$ cat config.mk
export PLATFORM = ihp-sg13g2
export DESIGN_NAME = memaccess_ctrl
export DESIGN_NICKNAME = d
export VERILOG_FILES = /design/src/rtl/memaccess_ctrl.sv
export SDC_FILE = /design/constraint.sdc
export NUM_CORES = 1
export LEC_CHECK = 0
export BUFFER_PORTS_ARGS = -buffer_cell sg13g2_buf_1
export CAP_MARGIN = 10
export CORE_ASPECT_RATIO = 0.7
export CORE_UTILIZATION = 38
export DETAILED_ROUTE_END_ITERATION = 12
export PLACE_DENSITY = 0.65
export SYNTH_ARGS = -nofsm -noshare
export SYNTH_HDL_FRONTEND = slang
export SYNTH_SLANG_ARGS = --single-unit
$ cat constraint.sdc
create_clock -name clock -period 1.8 [get_ports clock]
set_input_delay 0.18 -clock clock [delete_from_list [all_inputs] [get_ports clock]]
set_output_delay 0.18 -clock clock [all_outputs]
set_load 0.01 [all_outputs]
$ cat src/rtl/memaccess_ctrl.sv
// Data-memory access sequencer: direct or pointer-indirect load/store with registered outputs.
// Optional ack-wait timeout is compiled in with `define MEMACCESS_CTRL_TIMEOUT_EN.
module memaccess_ctrl #(
    parameter int TIMEOUT_CYCLES = 16
) (
    input  logic        clock,
    input  logic        reset,
    input  logic        start,
    input  logic [1:0]  mem_state,
    input  logic        m_control,
    input  logic [15:0] m_addr,
    input  logic [15:0] m_data,
    input  logic [15:0] dmem_dout,
    input  logic        dmem_ack,
    output logic        dmem_req,
    output logic        dmem_rd,
    output logic [15:0] dmem_addr,
    output logic [15:0] dmem_din,
    output logic [15:0] memout,
    output logic        done,
    output logic        busy,
    output logic        timeout_err
);

    typedef enum logic [2:0] {IDLE, PTR, RD, WR, FIN} state_t;

    state_t      state_q, state_d;
    logic        is_wr_q, is_wr_d;
    logic        dmem_req_q, dmem_req_d;
    logic        dmem_rd_q, dmem_rd_d;
    logic [15:0] dmem_addr_q, dmem_addr_d;
    logic [15:0] dmem_din_q, dmem_din_d;
    logic [15:0] memout_q, memout_d;
    logic        done_q, done_d;
    logic        busy_q, busy_d;
    logic        accept;
    logic        tmo_hit;

    assign accept = (state_q == IDLE) && start;

`ifdef MEMACCESS_CTRL_TIMEOUT_EN
    localparam int TW = $clog2(TIMEOUT_CYCLES + 1);

    logic [TW-1:0] tmo_cnt_q, tmo_cnt_d;
    logic          timeout_err_q, timeout_err_d;

    // Counts only cycles where a request is outstanding and unanswered.
    always_comb begin
        tmo_cnt_d     = '0;
        tmo_hit       = 1'b0;
        timeout_err_d = timeout_err_q;
        if (dmem_req_q && !dmem_ack) begin
            if (tmo_cnt_q == TW'(TIMEOUT_CYCLES - 1)) begin
                tmo_hit = 1'b1;
            end else begin
                tmo_cnt_d = tmo_cnt_q + TW'(1);
            end
        end
        if (accept) begin
            timeout_err_d = 1'b0;
        end else if (tmo_hit) begin
            timeout_err_d = 1'b1;
        end
    end

    always_ff @(posedge clock or posedge reset) begin
        if (reset) begin
            tmo_cnt_q     <= '0;
            timeout_err_q <= 1'b0;
        end else begin
            tmo_cnt_q     <= tmo_cnt_d;
            timeout_err_q <= timeout_err_d;
        end
    end

    assign timeout_err = timeout_err_q;
`else
    assign tmo_hit     = 1'b0;
    assign timeout_err = 1'b0;
`endif

    always_comb begin
        state_d     = state_q;
        is_wr_d     = is_wr_q;
        dmem_req_d  = dmem_req_q;
        dmem_rd_d   = dmem_rd_q;
        dmem_addr_d = dmem_addr_q;
        dmem_din_d  = dmem_din_q;
        memout_d    = memout_q;
        done_d      = 1'b0;
        case (state_q)
            IDLE: begin
                if (start) begin
                    dmem_addr_d = m_addr;
                    dmem_din_d  = m_data;
                    is_wr_d     = (mem_state == 2'b10);
                    if (mem_state == 2'b11) begin
                        state_d = FIN;
                    end else if (m_control) begin
                        state_d    = PTR;
                        dmem_req_d = 1'b1;
                        dmem_rd_d  = 1'b1;
                    end else if (!mem_state[1]) begin
                        state_d    = RD;
                        dmem_req_d = 1'b1;
                        dmem_rd_d  = 1'b1;
                    end else begin
                        state_d    = WR;
                        dmem_req_d = 1'b1;
                        dmem_rd_d  = 1'b0;
                    end
                end
            end
            PTR, RD, WR: begin
                if (dmem_req_q) begin
                    if (dmem_ack) begin
                        dmem_req_d = 1'b0;
                        if (state_q == PTR) begin
                            dmem_addr_d = dmem_dout;
                            dmem_rd_d   = !is_wr_q;
                            state_d     = is_wr_q ? WR : RD;
                        end else begin
                            if (state_q == RD) begin
                                memout_d = dmem_dout;
                            end
                            state_d = FIN;
                        end
                    end else if (tmo_hit) begin
                        dmem_req_d = 1'b0;
                        state_d    = FIN;
                    end
                end else begin
                    // Idle request cycle after the pointer fetch; issue the data phase now.
                    dmem_req_d = 1'b1;
                end
            end
            FIN: begin
                done_d  = 1'b1;
                state_d = IDLE;
            end
            default: begin
                state_d    = IDLE;
                dmem_req_d = 1'b0;
            end
        endcase
        busy_d = (state_d != IDLE);
    end

    always_ff @(posedge clock or posedge reset) begin
        if (reset) begin
            state_q     <= IDLE;
            is_wr_q     <= 1'b0;
            dmem_req_q  <= 1'b0;
            dmem_rd_q   <= 1'b0;
            dmem_addr_q <= '0;
            dmem_din_q  <= '0;
            memout_q    <= '0;
            done_q      <= 1'b0;
            busy_q      <= 1'b0;
        end else begin
            state_q     <= state_d;
            is_wr_q     <= is_wr_d;
            dmem_req_q  <= dmem_req_d;
            dmem_rd_q   <= dmem_rd_d;
            dmem_addr_q <= dmem_addr_d;
            dmem_din_q  <= dmem_din_d;
            memout_q    <= memout_d;
            done_q      <= done_d;
            busy_q      <= busy_d;
        end
    end

    assign dmem_req  = dmem_req_q;
    assign dmem_rd   = dmem_rd_q;
    assign dmem_addr = dmem_addr_q;
    assign dmem_din  = dmem_din_q;
    assign memout    = memout_q;
    assign done      = done_q;
    assign busy      = busy_q;

endmodule

== Word level (Yosys, flattened, before mapping) ==
Index checks and enable logic that the tools add are counted.

* Register bits after elaboration: 56
* Input port bits: 55

* Eq/ne operators: 11
* Mux-type cells: 28
* Bitwise operators: 2
* Reduce and logical (&&, ||, !) cells: 10

{| class="wikitable"
|+ Operators with widths
! operator !! count
|-
| 16-bit 2-to-1 mux || 4
|-
| 16-bit one-hot mux with 2 select lines || 1
|-
| 3-bit 2-to-1 mux || 5
|-
| 1-bit 2-to-1 mux || 14
|-
| 2-bit != test, second input constant || 5
|-
| 5-bit AND reduction || 2
|-
| 3-bit by 2-bit equality test with 1-bit output, second input constant || 2
|-
| 3-bit one-hot mux with 2 select lines || 1
|-
| 6-bit AND reduction || 1
|-
| 2-bit equality test, second input constant || 2
|-
| 3-bit by 1-bit equality test with 1-bit output, second input constant || 1
|-
| 3-bit equality test, second input constant || 1
|-
| 3-bit logical NOT || 1
|-
| 1-bit one-hot mux with 3 select lines || 1
|-
| 3-bit AND reduction || 1
|-
| 3-bit nonzero test || 1
|-
| 3-bit OR reduction || 1
|-
| 2-bit 2-to-1 mux || 1
|-
| 1-bit inverter || 2
|-
| 1-bit one-hot mux with 2 select lines || 1
|-
| 2-bit AND reduction || 1
|-
| 2-bit nonzero test || 1
|-
| 1-bit logical NOT || 1
|}

== Depth between registers and ports, before layout ==
Gate-level depths: netlist of the first run.

* Depth after elaboration: 6
* Gate-level depth with buffers: 5
* Mapped depth without buffers: 4

== Worst setup path after synthesis of the first run ==
OpenSTA, ideal clock, no wires.

* Path kind: flip-flop to flip-flop
* Start: register state_q[0]
* End: register dmem_addr_q[0], in the netlist dmem_addr[0]
* Setup time: 0.122 ns
* Arrival: 0.904 ns
* Path slack: 0.775 ns
* Cell stages (with the launch flop): 6
* Path buffers: 1
* Cells stage by stage: dfrbpq_1 nor2_2 nor2_2 buf_8 mux2_1 mux2_1

* Cells in the longest elaborated chain, start to end: 4
* Elaborated cells on any way between the ends: 12

{| class="wikitable"
|+ Ends and longest elaborated chain
! item !! line !! RTL
|-
| from (decl) || 27 || <nowiki>state_t state_q, state_d;</nowiki>
|-
| from (signal assigned) || 161 || <nowiki>state_q <= state_d;</nowiki>
|-
| 3-bit by 1-bit equality test with 1-bit output / 3-bit by 2-bit equality test with 1-bit output (equally long branches) || 91, 118 ||
|-
| 3-bit OR reduction || 91 || <nowiki>case (state_q)</nowiki>
|-
| 2-bit != test (no line) / 2-bit nonzero test (equally long branches) || - ||
|-
| 5-bit AND reduction (no line) || - ||
|-
| to (signal assigned) || 165 || <nowiki>dmem_addr_q <= dmem_addr_d;</nowiki>
|-
| to (decl) || 31 || <nowiki>logic [15:0] dmem_addr_q, dmem_addr_d;</nowiki>
|}

Parallel ways exist; a longest one is shown, timed or not.
A chain may end at the register's enable or synchronous reset.

== Final worst setup path of the first run ==
* Start: register state_q[1]
* End: register memout_q[6], in the netlist memout[6]

* Cells in the longest elaborated chain, start to end: 3
* Elaborated cells on any way between the ends: 6

{| class="wikitable"
|+ Ends and longest elaborated chain
! item !! line !! RTL
|-
| 3-bit by 1-bit equality test with 1-bit output (tied with other cells) || 91, 118 ||
|-
| 3-bit OR reduction / 1-bit inverter (equally long branches) || - ||
|-
| 5-bit AND reduction (no line) (*) || - ||
|-
| to (signal assigned) || 167 || <nowiki>memout_q <= memout_d;</nowiki>
|-
| to (decl) || 33 || <nowiki>logic [15:0] memout_q, memout_d;</nowiki>
|}

Every way passes the cells marked *; elsewhere a longest branch is shown, timed or not.

==> metrics.md, run 1 <==
| Metric | Value |
|---|---|
| Status | completed |
| Std-Cell Rows | 23 |
| CTS root buf | buf_4 |
| Drt first-iter violations | 55 |
| H-tree depth | 3 |
| Final setup viols | 0 |
| Clock buffer depth | 2 |
| Slew @ Worst Pin | 0.347 ns |
| Clock transition at the registers of the reported paths | about 0.05 ns |
| Largest net degree at the start of global routing | 9 |
| Nets@finish | 351 |
| Die area | 0.0205 mm^2 |
| Die Span Y | 125 um |
| CP Launch Type | flop |
| Setup TNS | 0 ns |
| Die X | 164 um |
| TritonCTS buffer count | 9 |
| Commonest non-fill, non-tap cell in the layout | buf_1 |
| Final Hold Fails | 0 |
| Number of global-route vias before repair | 1908 |
| Filler cell count | 635 |
| Placed Cells | around 290 |
| Crit Path Max Fanout | 8 |
| Fmax | 758 MHz |
| Synthesized Nets | 222 |
| Synth area leader | dfrbpq_1 |
| RSZ-0062 raised after global routing | false |
| Clock network fraction of design power | 9.4% |
| Leakage | 390 nW |
| Fin util | 48.0% |
| Period minus WS final | 1.32 ns |
| WL/cell | 28.9 um |
| Total Wirelength | 8490 um |
| Setup CP Type | reg2reg |
| Mapped Cells | 167 |
| DRC | 0 |
| Input/output buffers | roughly 110 |
| Synth unique cells | 25 |
| Final instance area | 0.00535 mm^2 |
| Total gr overflow | 0 |
| CTS sink count | 56 |
| Comb power frac | 30.9% |
| Synth Register Bits | 56 |
| Yosys warnings | 1 |
| Share of cells above drive strength 1 | 8.16% |
| Final total power | around 4.6 mW |
| Initial antenna violation count | 0 |
| Final Wtd Congestion | between 0.5 and 0.6 |
| Top cell type's share of synthesized area | around 62% |
| TritonCTS clock tree | done |
| Core Area | 0.0111 mm^2 |
| Tap cells | 0 |
| Total power per unit cell area | 852 mW/mm^2 |
| Post-CTS Hold Buffers | 0 |
| Post-DRT Antenna Nets | 0 |
| Post-synthesis sequential area ratio | between 60 and 70% |
| Gr usage total | ~5.7% |
| Sw Ratio | a little under a quarter |
| Area after DPL | 0.00522 mm^2 |
| Diodes inserted | 0 |
| Via count | around 1600 |
| Max-Cap Viols | 0 |
| Relative slew slack | 86.2% |
| Num ports | 108 |
| Area contributors post-synth | dfrbpq_1 (62%), mux2_1 (25%), mux2_2 (2.7%) |
| Post-CTS setup buffer count | 0 |
| Setup Skew | 0.00404 ns |
| HPWL Detailed | 7060 um |
| Worst min path class | in2reg |
| Crit. End Element | flop |
| Post-cts resize count | 0 |
| Clk Latency, worst-skew pair | approximately 0.23 ns |
| Critical Path RT | 1.92 ns |
| Sequential power share | 59.7% |
| Initial DRT Pass Iterations | 3 |
| Area grow syn2layout | 21.0% |
| Cell-internal power | 3.50 mW |
| Initial Utilization | 39.7% |
| Count of pins over their slew limit | 0 |
| Final Instance Count excl. Fillers | 294 |
| Synth Cell Area | approximately 0.0044 mm^2 |
| Vias per std cell | between 5 and 6 |
| Worst EP arrival | 1.43 ns |
| Switch Pwr | about 1.1 mW |
| Syn Area/Cell | 26.5 um^2 |
| VDD IR max | roughly 8300 uV |
| Period utilisation layout | 73.3% |
| Max-fanout violation count | 0 |
| Commonest non-fill, non-tap cells in the layout | buf_1 (121), mux2_1 (61), dfrbpq_1 (56) |
| Global-route wire length before repair | between 10000 and 15000 um |
## power groups by stage
stage               Clock [mW]  Combinational, mW  Sequential [mW]
floorplan                    0              0.875             2.83
global placement             0               1.43             2.75
detailed placement           0               1.44             2.75
CTS                      0.450               1.44             2.73
global route             0.488               1.54             2.78
finish                   0.428               1.41             2.72
## synth_stat cells, drive strengths merged
cell type / instances
mux2: 67
dfrbpq: 56
buf: 6
inv: 6
nor2: 6
a21oi: 5
o21ai: 4
nand2: 3
and2: 2
nand2b: 2
nand3: 2
a221oi: 1
nand3b: 1
nand4: 1
nor2b: 1
nor3: 1
nor4: 1
or2: 1
tielo: 1
## worst paths after layout
kind / endpoint / from / depth (start not counted) / slack, ns
max in group asynchronous: dmem_din[0] / reset / 4 / 1.05
min: dmem_din[8] / m_data[8] / 2 / 0.13
min in group asynchronous: dmem_addr[15] / reset / 2 / 0.31
max: memout[6] / state_q[1] / 4 / 0.48
max reg2reg: memout[6] / state_q[1] / 4 / 0.48
min reg2reg: dmem_addr[2] / dmem_addr[2] / 1 / 0.32
## metal layers
metal / routed length [um] / part of all wire, % / track usage, %
Metal5: 0 / 0 / 0
Metal4: 6 / 0.071 / 0
Metal3: 4410 / 52 / 10.7
Metal2: 4070 / 48 / 12.0
## sequential cells by signal (all words and copies together) (netlist names)
register,flops
dmem_addr,16
dmem_din,16
memout,16
state_q,3
busy,1
dmem_rd,1
dmem_req,1
done,1
is_wr_q,1
## kinds of logic (layout without fill, tap and decap cells)
kind of cell	after synthesis	after routing	synth area share, %
other	1	1	0.164
buffers and inverters	12	139	3.29
AND/OR/NAND/NOR	21	21	4.39
AO/OA/AOI/OAI	10	10	2.30
flip-flops	56	56	62.1
multiplexers	67	67	27.8
## critical path, cell delays in order, from the launching register on
cell      delay, ns
dfrbpq_1       0.26
nand4_1        0.20
nor2_2         0.26
buf_1          0.27
mux2_1         0.21
## through the flow
| stage | hold slack, ns | worst slack [ns] |
|---|---|---|
| 2_1_floorplan | 0.283 | 0.431 |
| 5_1_grt | 0.101 | 0.358 |
| 6_report | 0.131 | 0.480 |
| 3_3_place_gp | 0.308 | 0.455 |
| 3_5_place_dp | 0.308 | 0.457 |
| 4_1_cts | 0.116 | 0.459 |
## final cells by class
type	instances	area [um^2]	area share, %
Timing Repair Buffer	124	905	16.9
Sequential cell	56	2740	51.3
Clock buffer	9	131	2.44
Inverter	6	38.1	0.713
Tie cell	1	7.26	0.136
Multi-Input combinational cell	98	1520	28.5
No activity file was read; power rests on OpenSTA's default activity.
==> inputs of run 2 (changes only) <==
Settings changed: ABC_AREA set to 1, PLACE_DENSITY 0.65 to unset.
Clock period 1.8 ns to 1.24 ns, I/O delays scaled along.
==> metrics.md, run 2 <==
| Metric | Value |
|---|---|
| Final Hold Fails | 0 (unchanged) |
| Comb power frac | 32.6% (was 30.9%) |
| Relative slew slack | 89.0% (was 86.2%) |
| Synth unique cells | 21 (was 25) |
| Setup TNS | 0 ns (unchanged) |
| Clock transition at the registers of the reported paths | 0.05 ns (about the same) |
| Clk Latency, worst-skew pair | 0.23 ns (about the same) |
| Commonest cells post-synth | dfrbpq_1 (56), mux2_1 (32), nand2_1 (30) (was mux2_1 (61), dfrbpq_1 (56), mux2_2 (6)) |
| Switch Pwr | 1.78 mW (was 1.05 mW) |
| Final Wtd Congestion | 0.553 (was 0.572) |
| Vias per std cell | 5.25 (was 5.49) |
| Initial antenna violation count | 0 (unchanged) |
| Commonest non-fill, non-tap cells in the layout | buf_1 (117), dfrbpq_1 (56), mux2_1 (32) (was buf_1 (121), mux2_1 (61), dfrbpq_1 (56)) |
| TritonCTS clock tree | done (unchanged) |
| Die X | 166 um (was 164 um) |
| Commonest non-fill, non-tap cell in the layout | buf_1 (unchanged) |
| Critical Path RT | 1.36 ns (was 1.92 ns) |
| Diodes inserted | 0 (unchanged) |
| Mapped Cells | 233 (was 167) |
| Post-synthesis sequential area ratio | 60.3% (was 62.1%) |
| Filler cell count | 691 (was 635) |
| Number of global-route vias before repair | 2142 (was 1908) |
| Crit Path Max Fanout | 8 (unchanged) |
| Leakage | 388 nW (was 390 nW) |
| DRC | 0 (unchanged) |
| Most frequent cell after synthesis | dfrbpq_1 (was mux2_1) |
| Setup Skew | 0.00650 ns (was 0.00404 ns) |
| Period minus WS final | 1.10 ns (was 1.32 ns) |
| Max-Cap Viols | 0 (unchanged) |
| Crit. End Element | flop (unchanged) |
| WL/cell | 25.5 um (was 28.9 um) |
| Worst EP arrival | 1.22 ns (was 1.43 ns) |
| Total power per unit cell area | 1240 mW/mm^2 (was 852 mW/mm^2) |
| Post-DRT Antenna Nets | 0 (unchanged) |
| HPWL Detailed | 7720 um (was 7060 um) |
| Worst hold stages | 2 (unchanged) |
| Sequential power share | 58.1% (was 59.7%) |
| Synth Cell Area | 0.00455 mm^2 (was 0.00442 mm^2) |
| R2r worst-path depth | 7 (was 4) |
| Fmax | 905 MHz (was 758 MHz) |
| Tap cells | 0 (unchanged) |
| Area contributors post-synth | dfrbpq_1 (60%), mux2_1 (13%), nand2_1 (4.8%) (was dfrbpq_1 (62%), mux2_1 (25%), mux2_2 (2.7%)) |
| Count of pins over their slew limit | 0 (unchanged) |
| Clock network fraction of design power | 9.3% (was 9.4%) |
| Final total power | 6.76 mW (was 4.55 mW) |
| Initial Utilization | 40.2% (was 39.7%) |
| Metal4 Wirelength | 47 um (was 6 um) |
| CTS sink count | 56 (unchanged) |
| Max-fanout violation count | 0 (unchanged) |
| Metal3 WL | 5010 um (was 4410 um) |
| Synth Register Bits | 56 (unchanged) |
| Global-route wire length before repair | 14000 um (was 12800 um) |
| Setup CP Type | reg2reg (unchanged) |
| Gr usage total | 6.09% (was 5.67%) |
| Num ports | 108 (unchanged) |
| TritonCTS buffer count | 9 (unchanged) |
| Nets@finish | 416 (was 351) |
| Post-CTS Hold Buffers | 0 (unchanged) |
| Synthesized Nets | 288 (was 222) |
| RSZ-0062 raised after global routing | false (unchanged) |
| Share of cells above drive strength 1 | 7.80% (was 8.16%) |
| Total gr overflow | 0 (unchanged) |
| Post-CTS setup buffer count | 0 (unchanged) |
| Via count | 1884 (was 1613) |
| Largest net degree at the start of global routing | 9 (unchanged) |
| Input/output buffers | 106 (unchanged) |
| Die area | 0.0210 mm^2 (was 0.0205 mm^2) |
| CTS root buf | buf_4 (unchanged) |
| Die Span Y | 127 um (was 125 um) |
| Area grow syn2layout | 20.1% (was 21.0%) |
| Hold slack | 0.0734 ns (was 0.131 ns) |
| CP Launch Type | flop (unchanged) |
| Wl on Metal2 | 4100 um (was 4070 um) |
| Std-Cell Rows | 23 (unchanged) |
| Initial DRT Pass Iterations | 4 (was 3) |
| Core Area | 0.0113 mm^2 (was 0.0111 mm^2) |
| Total Wirelength | 9160 um (was 8490 um) |
| Post-cts resize count | 0 (unchanged) |
| Synth Flop Type | dfrbpq_1 (unchanged) |
| Yosys warnings | 1 (unchanged) |
| Worst min path class | in2reg (unchanged) |
| Cell-internal power | 4.99 mW (was 3.50 mW) |
| Slew @ Worst Pin | 0.275 ns (was 0.347 ns) |
| Clock buffer depth | 2 (unchanged) |
| VDD IR max | 13400 uV (was 8340 uV) |
| H-tree depth | 3 (unchanged) |
| Period utilisation layout | 89.1% (was 73.3%) |
| Sw Ratio | 26.3% (was 23.1%) |
| Syn Area/Cell | 19.5 um^2 (was 26.5 um^2) |
| Final setup viols | 0 (unchanged) |
| Status | completed (unchanged) |
| Drt first-iter violations | 63 (was 55) |
| Synth area leader | dfrbpq_1 (unchanged) |
| Top cell type's share of synthesized area | 60.3% (was 62.1%) |
run 2: stage by stage:
step	utilization, %	cells	area [um^2]	setup slack [ns]
finish	48.3	359	5460	0.135
global route	48.3	359	5460	0.0252
CTS	48.3	359	5460	0.124
detailed placement	47.2	350	5330	0.150
global placement	47.2	350	5330	0.175
floorplan	-	233	4550	0.309
run 2: logic make-up (layout without fill, tap and decap cells):
family                 Yosys count  count (layout)  synth area share (%)
AO/OA/AOI/OAI                   37              37                  7.42
buffers and inverters           38             164                  7.26
flip-flops                      56              56                  60.3
multiplexers                    32              32                  12.8
other                            1               1                 0.159
AND/OR/NAND/NOR                 69              69                  12.1
run 2: worst paths after layout:
check | start | endpoint | slack (ns)
worst max-delay path | state_q[2] | dmem_addr[0] | 0.14
worst min-delay path | m_data[12] | dmem_din[12] | 0.07
worst max register to register | state_q[2] | dmem_addr[0] | 0.14
worst min register to register | memout[2] | memout[2] | 0.29
max in group asynchronous | reset | memout[8] | 0.72
min in group asynchronous | reset | dmem_addr[3] | 0.15
run 2: layout make-up:
type                            instances  area, um^2  share of cell area [%]
Tie cell                                1        7.26                   0.133
Timing Repair Buffer                  129         969                    17.7
Clock buffer                            9         131                    2.39
Multi-Input combinational cell        138        1470                    26.9
Inverter                               26         143                    2.62
Sequential cell                        56        2740                    50.2
run 2: power by group through the flow:
stage,sequential [mW],combinational [mW],clock (mW)
2_1_floorplan,4.08,1.50,0
4_1_cts,3.95,2.25,0.655
3_5_place_dp,3.98,2.24,0
3_3_place_gp,3.97,2.21,0
6_report,3.93,2.20,0.630
5_1_grt,4.00,2.46,0.725
run 2: critical path: stages, from the launching register on:
cell and delay, ns:
dfrbpq_1 0.22, inv_1 0.08, nor2b_1 0.13, buf_2 0.14, buf_1 0.17, nor2_1 0.06
a21oi_1 0.08, mux2_1 0.10
run 2: routing by layer:
metal	GRT usage [%]	up-vias	part of all wire (%)
Metal1	-	1052	-
Metal3	11.6	10	55
Metal4	0	0	0.51
Metal5	0	-	0
Metal2	12.8	822	45
==> inputs of run 3 (changes only) <==
==> constraint.sdc (replaced) <==
create_clock -name clock -period 1.24 [get_ports clock]
set_input_delay 0 -clock clock [delete_from_list [all_inputs] [get_ports clock]]
set_output_delay 0 -clock clock [all_outputs]
set_load 0.01 [all_outputs]
==> metrics.md, run 3 (synthesis results as in run 2) <==
| Metric | Value |
|---|---|
| Largest net degree at the start of global routing | 9 (unchanged) |
| R2r worst-path depth | 7 (unchanged) |
| GR Layer Usage Metal3 | 12.2% (was 11.6%) |
| Total power per unit cell area | 1140 mW/mm^2 (was 1240 mW/mm^2) |
| HPWL Detailed | 7710 um (was 7720 um) |
| Switch Pwr | 1.81 mW (was 1.78 mW) |
| Num ports | 108 (unchanged) |
| Period minus WS final | 1.10 ns (about the same) |
| Initial DRT Pass Iterations | 4 (unchanged) |
| R2r startpoint | state_q[2] (unchanged) |
| TritonCTS buffer count | 9 (unchanged) |
| Diodes inserted | 0 (unchanged) |
| Multi-input logic area | 0.00147 mm^2 (unchanged) |
| Crit. End Element | flop (unchanged) |
| CP Launch Type | flop (unchanged) |
| Grt peak-use layer | Metal2 (unchanged) |
| Input/output buffers | 106 (unchanged) |
| Clock network fraction of design power | 9.1% (was 9.3%) |
| Post-DRT Antenna Nets | 0 (unchanged) |
| Sequential power share | 57.3% (was 58.1%) |
| Initial Utilization | 40.2% (unchanged) |
| Setup TNS | 0 ns (unchanged) |
| Worst min path class | in2reg (unchanged) |
| Crit-path cells | inv_1, nor2b_1, buf_2, buf_1, nor2_1, a21oi_1, mux2_1 (unchanged) |
| Status | completed (unchanged) |
| Clock transition at the registers of the reported paths | 0.05 ns (about the same) |
| Max-fanout violation count | 0 (unchanged) |
| Die Span Y | 127 um (unchanged) |
| Setup Skew | 0.00308 ns (was 0.00650 ns) |
| Clock buffer depth | 2 (unchanged) |
| Comb power frac | 33.6% (was 32.6%) |
| Critical Path Max Stage Delay | 0.22 ns (about the same) |
| Number of global-route vias before repair | 2312 (was 2142) |
| Metal2 Resource Use GR | 14.9% (was 12.8%) |
| Drt first-iter violations | 82 (was 63) |
| Crit Path Max Fanout | 8 (unchanged) |
| Reg area | 0.00274 mm^2 (unchanged) |
| CP max stage cell | dfrbpq_1 (unchanged) |
| Launch point of the worst hold path | m_control (was m_data[12]) |
| Initial antenna violation count | 0 (unchanged) |
| RSZ-0062 raised after global routing | false (unchanged) |
| Share of cells above drive strength 1 | 5.78% (was 7.80%) |
| Wl on Metal2 | 4780 um (was 4100 um) |
| Via count | 2074 (was 1884) |
| Clk Latency, worst-skew pair | 0.23 ns (about the same) |
| Setup CP Type | reg2reg (unchanged) |
| TritonCTS clock tree | done (unchanged) |
| Count of pins over their slew limit | 0 (unchanged) |
| Worst EP arrival | 1.22 ns (about the same) |
| Final total power | 6.87 mW (was 6.76 mW) |
| Max-Cap Viols | 0 (unchanged) |
| Fmax | 913 MHz (was 905 MHz) |
| Commonest non-fill, non-tap cells in the layout | buf_1 (126), dfrbpq_1 (56), dlygate4sd3_1 (34) (was buf_1 (117), dfrbpq_1 (56), mux2_1 (32)) |
| Leakage | 366 nW (was 388 nW) |
| CTS root buf | buf_4 (unchanged) |
| Period utilisation layout | 88.4% (was 89.1%) |
| Post-cts resize count | 0 (unchanged) |
| H-tree depth | 3 (unchanged) |
| Area grow syn2layout | 32.6% (was 20.1%) |
| Metal4 Track Usage GR | 0% (unchanged) |
| Total gr overflow | 0 (unchanged) |
| Tap cells | 0 (unchanged) |
| Core Area | 0.0113 mm^2 (unchanged) |
| Die area | 0.0210 mm^2 (unchanged) |
| Die X | 166 um (unchanged) |
| Global-route wire length before repair | 15600 um (was 14000 um) |
| VDD IR max | 11000 uV (was 13400 uV) |
| Worst hold stages | 3 (was 2) |
| Sw Ratio | 26.4% (was 26.3%) |
| CTS sink count | 56 (unchanged) |
| Commonest non-fill, non-tap cell in the layout | buf_1 (unchanged) |
| Metal4 Wirelength | 26 um (was 47 um) |
| Vias per std cell | 5.21 (was 5.25) |
| Std-Cell Rows | 23 (unchanged) |
| Final setup viols | 0 (unchanged) |
| Filler cell count | 637 (was 691) |
| Critical Path RT | 1.36 ns (about the same) |
| R2R Setup Slk | 0.14 ns (about the same) |
| Final Wtd Congestion | 0.568 (was 0.553) |
| Cell-internal power | 5.06 mW (was 4.99 mW) |
| Hold-critical path endpoint | state_q[1] (was dmem_din[12]) |
| Gr usage total | 6.71% (was 6.09%) |
| Reg2reg end | dmem_addr[5] (was dmem_addr[0]) |
| WL/cell | 25.3 um (was 25.5 um) |
| Metal3 WL | 5280 um (was 5010 um) |
| Total Wirelength | 10100 um (was 9160 um) |
| Slew @ Worst Pin | 0.231 ns (was 0.275 ns) |
| DRC | 0 (unchanged) |
| Hold slack | 0.0347 ns (was 0.0734 ns) |
| Final Hold Fails | 0 (unchanged) |
| Relative slew slack | 90.8% (was 89.0%) |
| Nets@finish | 455 (was 416) |
-- run 3: cell type report --
| type | instances | area share, % |
|---|---|---|
| sequential | 56 | 45.5 |
| timing repair buffer | 168 | 25.6 |
| multi-input combinational | 138 | 24.4 |
| inverter | 26 | 2.35 |
| clock buffer | 9 | 2.16 |
| tie | 1 | 0.120 |
-- run 3: through the flow --
| step | util, % | std cells | cell area, um^2 | setup WS (ns) |
|---|---|---|---|---|
| finish | 53.4 | 398 | 6030 | 0.144 |
| floorplan | - | 233 | 4550 | 0.0507 |
| global route | 53.4 | 398 | 6030 | 0.0287 |
| detailed placement | 47.3 | 355 | 5350 | 0.169 |
| CTS | 53.4 | 398 | 6030 | 0.145 |
| global placement | 47.3 | 355 | 5350 | 0.208 |
-- run 3: worst max-delay path by stage --
stage                        end       start  slack [ns]
floorplan                   busy       reset        0.05
global placement    dmem_addr[2]  state_q[1]        0.21
detailed placement  dmem_addr[2]    dmem_req        0.17
CTS                 dmem_addr[5]  state_q[2]        0.15
global route        dmem_addr[5]  state_q[2]        0.03
finish              dmem_addr[5]  state_q[2]        0.14
-- run 3: repair_timing --
action / 4_1_cts / 5_1_grt
hold endpoints to repair: 33 / 0
hold buffers: 34 / 0
endpoints found under the setup margin: 0 / 0
setup buffers: 0 / 0
-- run 3: per-layer routing --
layer,up-vias,share of wire (%)
Metal1,1130,-
Metal2,937,47
Metal4,0,0.26
Metal3,7,52
Metal5,-,0
-- run 3: worst max-delay path: cells and delay by family, from the launching register on --
kind	cells	cell delay, ns
multiplexers	1	0.10
AO/OA/AOI/OAI	1	0.08
buffers and inverters	3	0.39
flip-flops	1	0.22
AND/OR/NAND/NOR	2	0.20
-- run 3: power by group through the flow --
stage | registers, mW | logic (mW) | clock network [mW]
after floorplan | 4.08 | 1.50 | 0
after global placement | 3.98 | 2.24 | 0
after detailed placement | 3.96 | 2.28 | 0
after CTS | 3.95 | 2.34 | 0.647
after global routing | 4.01 | 2.59 | 0.712
final | 3.94 | 2.31 | 0.625
